<file path="src/rtl/bidir_pkg.sv">
`default_nettype none
// +------------------------------------------------------------------+
// | bidir_pkg : shared state type and phase-timer constants  rev 1.0 |
// +------------------------------------------------------------------+
package bidir_pkg;

   localparam int CNT_W   = 4;
   localparam int CYC_MIN = 1;
   localparam int CYC_MAX = (1 << CNT_W) - 1;

   typedef enum logic [2:0] {
      ST_IDLE    = 3'd0,
      ST_TURN_TX = 3'd1,
      ST_DRIVE   = 3'd2,
      ST_TURN_RX = 3'd3,
      ST_SAMPLE  = 3'd4
   } state_t;

   // Out-of-range cycle counts are clamped so the 4-bit timer never wraps.
   function automatic logic [CNT_W-1:0] cyc_load(input int cyc);
      int c;
      c = (cyc < CYC_MIN) ? CYC_MIN : ((cyc > CYC_MAX) ? CYC_MAX : cyc);
      return CNT_W'(c - 1);
   endfunction

endpackage
`default_nettype wire

</file>
<file path="src/rtl/bidir_phase_timer.sv">
`default_nettype none
// +------------------------------------------------------------------+
// | bidir_phase_timer : shared down-counter for timed phases rev 1.0 |
// +------------------------------------------------------------------+
import bidir_pkg::*;

module bidir_phase_timer (
   input  logic             clk,
   input  logic             rst_n,
   input  logic             load,
   input  logic [CNT_W-1:0] load_val,
   output logic             done
);

   logic [CNT_W-1:0] cnt;

   always_ff @(posedge clk or negedge rst_n) begin
      if (!rst_n) begin
         cnt <= '0;
      end else if (load) begin
         cnt <= load_val;
      end else if (cnt != '0) begin
         cnt <= cnt - CNT_W'(1);
      end
   end

   assign done = (cnt == '0);

endmodule
`default_nettype wire

</file>
<file path="src/rtl/bidir_bus_sequencer.sv">
`default_nettype none
// +------------------------------------------------------------------+
// | bidir_bus_sequencer : half-duplex tristate bus sequencer rev 1.0 |
// +------------------------------------------------------------------+
import bidir_pkg::*;

module bidir_bus_sequencer #(
   parameter int WIDTH      = 8,
   parameter int TURN_CYC   = 2,
   parameter int HOLD_CYC   = 3,
   parameter int SAMPLE_CYC = 2
) (
   input  logic             clk,
   input  logic             rst_n,
   input  logic             cmd_valid,
   output logic             cmd_ready,
   input  logic             cmd_write,
   input  logic [WIDTH-1:0] cmd_data,
   output logic             rd_valid,
   output logic [WIDTH-1:0] rd_data,
   output logic             io_oe,
   output logic [WIDTH-1:0] io_out,
   input  logic [WIDTH-1:0] io_in,
   output logic             dir_tx,
   output logic             busy
);

   localparam logic [CNT_W-1:0] TURN_LD   = cyc_load(TURN_CYC);
   localparam logic [CNT_W-1:0] HOLD_LD   = cyc_load(HOLD_CYC);
   localparam logic [CNT_W-1:0] SAMPLE_LD = cyc_load(SAMPLE_CYC);

   state_t           state;
   state_t           state_nxt;
   logic             accept;
   logic             tmr_load;
   logic [CNT_W-1:0] tmr_val;
   logic             tmr_done;
   logic [WIDTH-1:0] wdata;

   bidir_phase_timer u_timer (
      .clk      (clk),
      .rst_n    (rst_n),
      .load     (tmr_load),
      .load_val (tmr_val),
      .done     (tmr_done)
   );

   always_comb begin
      accept    = cmd_valid & cmd_ready;
      state_nxt = state;
      case (state)
         ST_IDLE: begin
            if (accept) begin
               if (cmd_write) state_nxt = dir_tx ? ST_DRIVE : ST_TURN_TX;
               else           state_nxt = dir_tx ? ST_TURN_RX : ST_SAMPLE;
            end
         end
         ST_TURN_TX: if (tmr_done) state_nxt = ST_DRIVE;
         ST_DRIVE:   if (tmr_done) state_nxt = ST_IDLE;
         ST_TURN_RX: if (tmr_done) state_nxt = ST_SAMPLE;
         ST_SAMPLE:  if (tmr_done) state_nxt = ST_IDLE;
         default:    state_nxt = ST_IDLE;
      endcase

      // Every timed state is entered from a different state, so a change is an entry.
      tmr_load = (state_nxt != state) && (state_nxt != ST_IDLE);
      case (state_nxt)
         ST_DRIVE:  tmr_val = HOLD_LD;
         ST_SAMPLE: tmr_val = SAMPLE_LD;
         default:   tmr_val = TURN_LD;
      endcase
   end

   always_ff @(posedge clk or negedge rst_n) begin
      if (!rst_n) begin
         state     <= ST_IDLE;
         cmd_ready <= 1'b0;
         busy      <= 1'b0;
         dir_tx    <= 1'b0;
         io_oe     <= 1'b0;
         io_out    <= '0;
         wdata     <= '0;
         rd_data   <= '0;
         rd_valid  <= 1'b0;
      end else begin
         state     <= state_nxt;
         cmd_ready <= (state_nxt == ST_IDLE);
         busy      <= (state_nxt != ST_IDLE);
         rd_valid  <= 1'b0;

         if (accept && cmd_write) wdata <= cmd_data;

         case (state_nxt)
            ST_IDLE: io_oe <= dir_tx;
            ST_DRIVE: begin
               io_oe  <= 1'b1;
               dir_tx <= 1'b1;
               // Same-direction writes go straight from IDLE, before wdata is loaded.
               if (state != ST_DRIVE) io_out <= (state == ST_IDLE) ? cmd_data : wdata;
            end
            ST_TURN_RX: begin
               io_oe  <= 1'b0;
               dir_tx <= 1'b0;
            end
            default: io_oe <= 1'b0;
         endcase

         if (state == ST_SAMPLE && state_nxt == ST_IDLE) begin
            rd_data  <= io_in;
            rd_valid <= 1'b1;
         end
      end
   end

endmodule
`default_nettype wire

</file>
<file path="config.mk">
export PLATFORM = ihp-sg13g2
export DESIGN_NAME = bidir_bus_sequencer
export DESIGN_NICKNAME = d
export VERILOG_FILES = /design/src/rtl/bidir_pkg.sv /design/src/rtl/bidir_phase_timer.sv /design/src/rtl/bidir_bus_sequencer.sv
export SDC_FILE = /design/constraint.sdc
export NUM_CORES = 1
export LEC_CHECK = 0
export ABC_AREA = 0
export BUFFER_PORTS_ARGS = -buffer_cell sg13g2_buf_1
export CORE_MARGIN = 24
export CORE_UTILIZATION = 50
export CTS_CLUSTER_DIAMETER = 80
export DETAILED_ROUTE_END_ITERATION = 8
export PLACE_DENSITY = 0.77
export SLEW_MARGIN = 20
export SYNTH_ARGS = -nofsm -noshare
export SYNTH_HDL_FRONTEND = slang
export SYNTH_SLANG_ARGS = --single-unit
</file>
<file path="constraint.sdc">
create_clock -name clk -period 1.7 [get_ports clk]
set_clock_uncertainty 0.15 [all_clocks]
set_input_delay 0.17 -clock clk [delete_from_list [all_inputs] [get_ports clk]]
set_output_delay 0.17 -clock clk [all_outputs]
set_load 0.02 [all_outputs]
</file>
After elaboration in Yosys (flattened, before gate mapping)
Index checks and enable logic that the tools add are counted.
{ "totals": {"inputBits": 20, "register_bits": 36, "output_inout_bits": 21} }
{ "op_classes": {"bitwise_logic": 1, "n_eq_ne": 8, "addsub": 1, "n_mux": 15, "reduce_logical": 12} }
{ "op_table": {"columns": ["operator", "n"], "rows": [
  ["$mux W3", 6],
  ["$eq A3 B2 Y1 const B", 4],
  ["$pmux W3 S4", 1],
  ["$mux W4", 2],
  ["$mux W8", 1],
  ["$logic_not A3 Y1", 2],
  ["$logic_not A4 Y1", 1],
  ["$mux W2", 2],
  ["$pmux W1 S2", 2],
  ["$reduce_bool A2 Y1", 2],
  ["$reduce_bool A4 Y1", 1],
  ["$sub A4 B1 Y4 const B", 1],
  ["$eq A3 B1 Y1 const B", 1],
  ["$eq A3 B3 Y1 const B", 1],
  ["$logic_and A1 B1 Y1", 3],
  ["$ne A3 B2 Y1 const B", 1],
  ["$ne A3 B3 Y1", 1],
  ["$reduce_bool A3 Y1", 1],
  ["$reduce_and A2 Y1", 1],
  ["$reduce_or A2 Y1", 1],
  ["$and A1 B1 Y1", 1],
  ["$mux W1", 1]
]} }

Longest topological paths before layout
Gate-level depths: netlist (run 1).
{ "depth": {"ltp_word": 7, "mapped_depth": 7, "mapped_depth_nobuf": 6} }

Modules after synthesis
A second synthesis (run 1) with hierarchy kept.
{ "hier_totals": {"cells_unflattened": 124, "hier_area_um2": 2924.7} }
{ "by_module_without_submodules": {"columns": ["module", "cells_each", "area_each_um2", "n_inst", "seq_area_each_um2"], "rows": [
  ["bidir_bus_sequencer", 104, 2560.1, 1, 1567.6],
  ["bidir_phase_timer", 20, 364.7, 1, 196.0]
]} }

Least setup slack after synthesis (run 1)
OpenSTA, ideal clock, no wires.
{ "synth_timing": {"path_kind": "register to register", "from": "reg u_timer.cnt[0]", "to": "reg io_out[0]", "stages_incl_launch_ff": 6, "setup_slack_ns": 0.194, "t_required_ns": 1.428, "synth_period_minus_slack_ns": 1.506, "t_arrival_ns": 1.234, "path_buffers": 0, "setup_time_ns": 0.122, "cell_sequence": "dfrbpq_1 nor4_2 nand4_1 and3_2 nor3_2 mux2_1"} }
{ "synth_between": {"elab_chain_len": 5, "word_cells_on_any_way": 7} }
{ "synth_lines": {"columns": ["item", "line", "source"], "rows": [
  ["start: declaration", "bidir_phase_timer.sv:15", "logic [CNT_W-1:0] cnt;"],
  ["start signal: assignment", "bidir_phase_timer.sv:21", "cnt <= load_val;"],
  ["start signal: assignment", "bidir_phase_timer.sv:23", "cnt <= cnt - CNT_W'(1);"],
  ["$logic_not A4 Y1 *", "bidir_phase_timer.sv:27", "assign done = (cnt == '0);"],
  ["$mux W3 (on tied branches)", null, null],
  ["$pmux W3 S4 *", "bidir_bus_sequencer.sv:51", "case (state)"],
  ["$eq A3 B2 Y1 *", "bidir_bus_sequencer.sv:93", "case (state_nxt)"],
  ["$reduce_and A2 Y1 (no line) *", null, null],
  ["end signal: assignment", "bidir_bus_sequencer.sv:99", "if (state != ST_DRIVE) io_out <= (state == ST_IDLE) ? cmd_data : wdata;"],
  ["end: declaration", "bidir_bus_sequencer.sv:22", "output logic [WIDTH-1:0] io_out,"]
]} }
Mark *: on every way between the ends. The rest lies on a longest branch, timed or not.
A chain may end at the register's enable or synchronous reset.

Worst setup path in the final report (run 1)
{ "layout_timing": {"from": "reg u_timer.cnt[1]", "to": "reg rd_data[5]"} }
{ "layout_between": {"elab_chain_len": 5, "word_cells_on_any_way": 7} }
{ "layout_lines": {"columns": ["item", "line", "source"], "rows": [
  ["$logic_not A4 Y1 *", "bidir_phase_timer.sv:27", null],
  ["$mux W3 (on tied branches)", null, null],
  ["$pmux W3 S4 *", "bidir_bus_sequencer.sv:51", null],
  ["$logic_not A3 Y1 *", "bidir_bus_sequencer.sv:108", "if (state == ST_SAMPLE && state_nxt == ST_IDLE) begin"],
  ["$logic_and A1 B1 Y1 *", "bidir_bus_sequencer.sv:108", null],
  ["end signal: assignment", "bidir_bus_sequencer.sv:109", "rd_data <= io_in;"],
  ["end: declaration", "bidir_bus_sequencer.sv:20", "output logic [WIDTH-1:0] rd_data,"]
]} }
Marks and branches as above.

==> results.cfg, run 1 <==
[run_status]
status = complete, no violations

[route]
route.metal4.wl_um = 154
wl_um = 5750
drt_iter0_drc = 45
drc = 0
ant_nets = 0
firstDrtPassIters = 4
viasPerCell = 6.19
wire_per_inst_um = 28.8
metal3_length_um = 2430
wl_metal2_um = 3160
via_count = 1237

[placed_design]
gp_congestion = 0.536
place_ws_ns = 0.0250
numPortBuffers = 40
placed_cell_area_um2 = 3200
dp_hpwl_um = 4000

[timing]
relSlewSlack = 0.876
worst_slack_ns = 0.0497
slew_violations = 0
hold_viol = 0
fin_crit_sh = 0.971
drv_fanout = 0
tns_ns = 0
fin_crit_ns = 1.65
timing.hold.ws_ns = 0.00480
max_freq_ghz = 0.606
tightest_slew_ns = 0.310
setup_viol = 0

[layout]
final_util = 0.670
layout_common_cells = 51 x buf_1, 36 x dfrbpq_1, 32 x mux2_1
drive_gt1_frac = 0.0950
diodes = 0
final_area_um2 = 3630
n_fill_cell = 240
area_growth_syn_to_layout_pct = 27.0
layout_commonest_cell = buf_1
nets = 218

[clock_network]
cts_made_buffers = 9
cts_buffer_depth = 2
cts-htree-levels = 3
cts_tree = done
clk_pin_slew_ns = 0.04
clkSinkCount = 36
clk_latency_ns = 0.22
root_buffer = buf_4

[synthesis]
synth_nets = 139
ys_seq_area_frac = 0.618
avgSynthCellArea_um2 = 24.0
yosysWarnings = 1
syn_inst = 119
syn_area_um2 = 2850
ys_ff_latch = 36
ys_types = 27
synthTopCellsByArea = dfrbpq_1 62%, mux2_1 20%, nor3_1 1.9%
synth_top_area_frac = 0.618
yosys.area.top_type = dfrbpq_1

[die]
die-area_um2 = 15300
core_area_um2 = 5410
start_util = 0.527
rows = 19
die_height_um = 124
tap-cell-count = 0
die_w_um = 124
io_pins = 41

[setup_path]
r2r_cells = 6
cp_data_required_time_ns = 1.66
crit_path_start_kind = flop
cpMaxStageDelayCell = nor4_2
path_cells = nor4_2, nor4_1, a221oi_1, and4_1, buf_2, mux2_1
slowest_delay_ns = 0.29
crit_arrival_ns = 1.61
crit_type = flop to flop
cp_max_fo = 8
crit_path_end_kind = flop

[worst_hold_path]
hold_class = input pin to flop
min_delay_path_depth = 2

[global_routing]
grt_max_degree = 9
grt_pass1_vias = 1219
grt_usage = 0.0500
antenna_found_initial = 0
gr-total-overflow = 0
grt_pass1_wl_um = 8220

[pwr]
power.density_nw_per_um2 = 941
p_leak_nw = 138
irDropWorstVdd_mv = 6.49

[flow_run]
drv_cap = 0
-- kinds of logic (layout without fill, tap and decap cells) --
family | count (synthesis) | after routing | share of synthesized area
xor gates and xnor gates | 2 | 2 | 0.0102
DFF | 36 | 36 | 0.618
and+or+nand+nor | 30 | 30 | 0.109
AOI/OAI and AO/OA | 10 | 10 | 0.0343
muxes | 32 | 32 | 0.203
buffers and inverters | 9 | 90 | 0.0254
-- metal layers --
metal,track usage,up-vias,share of wire
Metal1,-,615,-
Metal2,0.130,578,0.55
Metal3,0.0755,40,0.42
Metal4,0.000898,4,0.027
Metal5,0,-,0.0012
-- sequential cells by signal, summed over array words and instances, names as in the netlist --
register / count
rd_valid: 1
io_out: 8
io_oe: 1
u_timer.cnt: 4
wdata: 8
rd_data: 8
state: 3
dir_tx: 1
busy: 1
cmd_ready: 1
-- layout make-up --
class                           count  area (um^2)  share of cell area
Clock buffer                        9          131              0.0360
Inverter                            7         39.9              0.0110
Sequential cell                    36         1760               0.486
Multi-Input combinational cell     74         1020               0.281
Timing Repair Buffer               70          651               0.180
Clock inverter                      4         21.8             0.00601
-- cells in the mapped netlist --
cell type,count
and4_1,1
nor4_2,1
nand4_1,1
nand3_1,1
and3_2,1
inv_1,6
and2_1,3
o21ai_1,4
buf_2,1
dfrbpq_1,36
nor2b_1,2
nor3_2,1
buf_8,1
nand2_1,3
or4_2,1
nor4_1,2
a221oi_1,1
inv_2,1
or3_1,1
nand3b_1,1
a22oi_1,1
nor3_1,6
mux2_1,32
nor2_1,4
a21oi_1,4
xor2_1,2
or2_2,1
-- critical path: cells and delay by family, from the launching register on --
kind	cells	cell delay [ns]
DFF	1	0.23
and+or+nand+nor	3	0.65
AOI/OAI and AO/OA	1	0.16
muxes	1	0.19
buffers and inverters	1	0.16
-- worst paths after layout --
path | from | endpoint | slack (ns)
max | u_timer.cnt[1] | rd_data[5] | 0.05
min | cmd_data[7] | wdata[7] | 0.005
max reg2reg | u_timer.cnt[1] | rd_data[5] | 0.05
min reg2reg | u_timer.cnt[3] | u_timer.cnt[3] | 0.16
max in group asynchronous | rst_n | io_out[6] | 0.83
min in group asynchronous | rst_n | u_timer.cnt[2] | 0.10
-- through the flow --
step | power [mW] | std cells
2_1_floorplan | 2.64 | 119
3_3_place_gp | 2.92 | 168
4_1_cts | 3.38 | 190
5_1_grt | 3.59 | 200
3_5_place_dp | 2.97 | 168
6_report | 3.41 | 200
-- power by group --
group          total [mW]  internal (mW)  switching, mW
Clock               0.401          0.201          0.200
Combinational        1.16          0.574          0.583
Sequential           1.85           1.70          0.158
-- timing repair --
action,CTS,global route
setup buffers,0,4
setup endpoints to repair,0,15
endpoints found under the hold margin,9,6
hold buffers,9,6
resized for setup,0,1
Power figures use the tool's default switching activity.
==> run 2: changes to the inputs <==
- SYNTH_HIERARCHICAL: not set -> 1
==> results.cfg, run 2 <==
[timing]
tns_ns = 0
max_freq_ghz = 0.629
relSlewSlack = 0.805
worst_slack_ns = 0.110
hold_viol = 0
slew_violations = 0
rsz0062_at_grt = no
fin_crit_sh = 0.935
timing.hold.ws_ns = 0.0127
tightest_slew_ns = 0.490
drv_fanout = 0
fin_crit_ns = 1.59
setup_viol = 0

[setup_path]
crit_path_start_kind = flop
worstReg2RegStart = u_timer/cnt[0]
r2r_cells = 10
rr_endpoint = io_out[3]
cp_data_required_time_ns = 1.66
r2r_slack_ns = 0.11
crit_arrival_ns = 1.55
crit_type = flop to flop
cp_max_fo = 8
crit_path_end_kind = flop

[die]
die_height_um = 124
rows = 19
tap-cell-count = 0
io_pins = 41
die_w_um = 124
start_util = 0.534
core_area_um2 = 5480
die-area_um2 = 15500

[synthesis]
yosys-top-cells-count = 36 x dfrbpq_1, 26 x mux2_1, 8 x mux2_2
yosysMostFrequentCell = dfrbpq_1
ys_ff_latch = 36
yosysWarnings = 4
synth_flop_cell = dfrbpq_1
synth_top_area_frac = 0.603
syn_inst = 124
yosys.area.top_type = dfrbpq_1
synthTopCellsByArea = dfrbpq_1 60%, mux2_1 16%, mux2_2 5.5%
ys_types = 30
avgSynthCellArea_um2 = 23.6
ys_seq_area_frac = 0.603
syn_area_um2 = 2920

[clock_network]
clk_pin_slew_ns = 0.04
cts-htree-levels = 3
root_buffer = buf_4
cts_tree = done
clkSinkCount = 36
cts_buffer_depth = 2
cts_made_buffers = 9
clk_latency_ns = 0.22

[global_routing]
gr-total-overflow = 0
grt_pass1_vias = 1199
grt_pass1_wl_um = 7980
grt_usage = 0.0481
grt_max_degree = 9
antenna_found_initial = 0

[route]
ant_nets = 0
wl_um = 5350
drt_iter0_drc = 50
firstDrtPassIters = 4
via_count = 1141
drc = 0
wire_per_inst_um = 27.4
viasPerCell = 5.85

[worst_hold_path]
min_from = cmd_data[2]
min_delay_path_depth = 2
min_to = wdata[2]
hold_class = input pin to flop

[run_status]
status = complete, no violations

[layout]
layout_commonest_cell = buf_1
final_area_um2 = 3600
ff_latch_area_um2 = 1760
drive_gt1_frac = 0.138
final_util = 0.657
n_fill_cell = 256
area_growth_syn_to_layout_pct = 23.1
reg_top3 = io_out: 8 flops, rd_data: 8 flops, wdata: 8 flops
layout_common_cells = 48 x buf_1, 36 x dfrbpq_1, 26 x mux2_1
fin_cells = 195
diodes = 0
multiInputGateArea_um2 = 1100
nets = 213

[placed_design]
numPortBuffers = 40
dp_cells = 170
dp_hpwl_um = 4120
placed_cell_area_um2 = 3240
gp_congestion = 0.521
place_ws_ns = 0.0698

[flow_run]
drv_cap = 0

[pwr]
irDropWorstVdd_mv = 4.09
power.density_nw_per_um2 = 954
p_leak_nw = 143
power_mw = 3.44
## run 2: changes by cell type after synthesis, sizes merged, moves of 3 or more
| cell | change |
|---|---|
| and2 | -3 |
| nor2b | +3 |
| inv | -3 |
| nor4 | -3 |
| nand2 | +3 |
| nand2b | +5 |
## run 2: worst max-delay path: stages (launching register included)
cell      delay, ns
dfrbpq_1       0.22
nor3_2         0.13
nor2b_2        0.17
buf_1          0.12
nor2_1         0.04
a22oi_1        0.12
nand2_2        0.11
nand2b_2       0.08
inv_4          0.04
nand2_2        0.10
mux2_1         0.19
## run 2: worst max-delay path by stage
stage                   start        end  cells past startpoint
2_1_floorplan  u_timer/cnt[2]  io_out[0]                      9
3_3_place_gp   u_timer/cnt[2]  io_out[5]                     10
3_5_place_dp   u_timer/cnt[2]  io_out[4]                     10
4_1_cts        u_timer/cnt[2]  io_out[4]                     10
5_1_grt        u_timer/cnt[0]  io_out[4]                     10
6_report       u_timer/cnt[0]  io_out[3]                     10
## run 2: logic make-up (layout without fill, tap and decap cells)
group / count (synthesis) / count (layout) / synth area share
compound gates: 11 / 11 / 0.0384
xor+xnor: 1 / 1 / 0.00496
mux: 34 / 34 / 0.216
flops: 36 / 36 / 0.603
simple gates: 34 / 34 / 0.113
other cells: 1 / 2 / 0.00248
buf+inv: 7 / 77 / 0.0223
## run 2: repair_timing
action,4_1_cts,5_1_grt
hold endpoints to repair,8,4
resized for setup,0,2
hold buffers,8,4
endpoints found under the setup margin,0,8
setup buffers,0,0
## run 2: area by class of cell
cell class	instances	share of cell area
Clock inverter	4	0.00605
Inverter	4	0.00756
Multi-Input combinational cell	80	0.305
Sequential cell	36	0.490
Tie cell	2	0.00403
Timing Repair Buffer	60	0.151
Clock buffer	9	0.0363
## run 2: report_power, final
| part | switching [mW] | total, mW | internal [mW] |
|---|---|---|---|
| logic | 0.550 | 1.16 | 0.613 |
| registers | 0.166 | 1.88 | 1.71 |
| clock network | 0.192 | 0.393 | 0.201 |
## run 2: per-layer routing
metal   up-vias  wire length [um]  global-route usage
Metal2      529              2960               0.125
Metal4        2                39                   0
Metal5        -                21                   0
Metal1      601                 -                   -
Metal3        9              2330              0.0738
==> run 3: changes to the inputs <==
- BUFFER_PORTS_ARGS: -buffer_cell sg13g2_buf_1 -> -buffer_cell sg13g2_buf_2
- CORE_UTILIZATION: 50 -> 30
- PLACE_DENSITY: 0.77 -> not set
==> results.cfg, run 3 (synthesis gave the netlist of run 2 again) <==
[global_routing]
gr-total-overflow = 0
antenna_found_initial = 0
grt_pass1_wl_um = 8350
grt_usage = 0.0362
grt_pass1_vias = 1276
grt_max_degree = 9

[worst_hold_path]
hold_class = input pin to flop
min_from = cmd_valid
min_to = state[1]
min_delay_path_depth = 3

[die]
io_pins = 41
rows = 25
die_w_um = 147
tap-cell-count = 0
start_util = 0.315
die-area_um2 = 21500
core_area_um2 = 9300
die_height_um = 147

[setup_path]
crit_path_end_kind = flop
cp_data_required_time_ns = 1.65
rr_endpoint = io_out[0]
crit_type = flop to flop
worstReg2RegStart = u_timer/cnt[2]
crit_arrival_ns = 1.48
cp_max_fo = 8
r2r_slack_ns = 0.17
r2r_cells = 10
crit_path_start_kind = flop

[timing]
fin_crit_ns = 1.53
slew_violations = 0
drv_fanout = 0
rsz0062_at_grt = no
tightest_slew_ns = 0.518
fin_crit_sh = 0.898
relSlewSlack = 0.793
max_freq_ghz = 0.655
setup_viol = 0
tns_ns = 0
hold_viol = 0

[placed_design]
gp_congestion = 0.534
dp_hpwl_um = 4050
numPortBuffers = 40

[route]
drt_iter0_drc = 35
drc = 0
viasPerCell = 5.65
wl_um = 5390
wire_per_inst_um = 26.7
firstDrtPassIters = 4
via_count = 1142
ant_nets = 0

[layout]
nets = 220
reg_top3 = io_out: 8 flops, rd_data: 8 flops, wdata: 8 flops
diodes = 0
final_util = 0.405
layout_common_cells = 40 x buf_2, 36 x dfrbpq_1, 26 x mux2_1
area_growth_syn_to_layout_pct = 28.9
layout_commonest_cell = buf_2
drive_gt1_frac = 0.332

[pwr]
clock_power_share = 0.114
pwr-share-comb = 0.347
p_int_mw = 2.58
p_leak_nw = 371
power_switching_mw = 0.901
irDropWorstVdd_mv = 6.03
power.density_nw_per_um2 = 925
p_sw_frac = 0.259
power_frac_seq = 0.539

[clock_network]
clk_pin_slew_ns = 0.04
root_buffer = buf_4
clk_latency_ns = 0.22
cts_buffer_depth = 2
cts_made_buffers = 9
clkSinkCount = 36
cts_tree = done
cts-htree-levels = 3

[flow_run]
drv_cap = 0

[run_status]
status = complete, no violations
## run 3: cell count changes in the layout (fill, tap and decap cells not counted)
| cell | change |
|---|---|
| buf_1 | -38 |
| dlygate4sd3_1 | +5 |
| buf_2 | +40 |
## run 3: power by group through the flow
| stage | Sequential [mW] | Combinational (mW) | Clock (mW) |
|---|---|---|---|
| after floorplan | 1.98 | 0.759 | 0 |
| after global placement | 1.88 | 1.19 | 0 |
| after detailed placement | 1.89 | 1.20 | 0 |
| after CTS | 1.88 | 1.23 | 0.414 |
| after global routing | 1.92 | 1.34 | 0.451 |
| final | 1.88 | 1.21 | 0.396 |
## run 3: cell type report
cell class	instances	area (um^2)
multi-input combinational	80	1100
tie	2	14.5
inverter	4	27.2
fill	568	5530
clock buffer	9	131
clock inverter	4	21.8
timing repair buffer	67	713
sequential	36	1760
## run 3: worst max-delay path, cell delays in order (launching register included)
cell and delay [ns]:
dfrbpq_1 0.22, nor3_2 0.12, nor2b_2 0.14, buf_1 0.12
nor2_1 0.05, a22oi_1 0.11, nand2_2 0.11, nand2b_2 0.08
inv_4 0.03, nand2_2 0.09, mux2_1 0.18
## run 3: timing repair
item | 4_1_cts | 5_1_grt
hold buffers | 17 | 0
endpoints found under the setup margin | 0 | 8
gates resized for setup | 0 | 2
setup buffers | 0 | 0
hold endpoints to repair | 19 | 0
## run 3: metrics by stage
step	cells	instance area (um^2)	hold slack [ns]	total power, mW	worst slack [ns]
after floorplan	125	2930	0.117	2.74	0.217
after global placement	172	3330	0.158	3.07	0.164
after detailed placement	172	3330	0.160	3.09	0.109
after CTS	202	3760	0.0423	3.53	0.102
after global routing	202	3770	0.0522	3.70	0.0401
final	202	3770	0.0576	3.49	0.174
## run 3: worst max-delay path by stage
stage	start	to	slack [ns]	cells after the start
after global placement	u_timer/cnt[2]	io_out[7]	0.16	10
final	u_timer/cnt[2]	io_out[0]	0.17	10
after CTS	u_timer/cnt[2]	io_out[3]	0.10	10
after detailed placement	u_timer/cnt[2]	io_out[3]	0.11	10
after global routing	u_timer/cnt[2]	io_out[0]	0.04	10
after floorplan	u_timer/cnt[2]	io_out[0]	0.22	9
## run 3: routing by layer
metal   up-vias  share of wire  routed length [um]  global-route usage
Metal5        -              0                   0                   0
Metal4        0         0.0026                  14                   0
Metal3        6           0.45                2440              0.0576
Metal2      521           0.54                2940              0.0907
Metal1      615              -                   -                   -
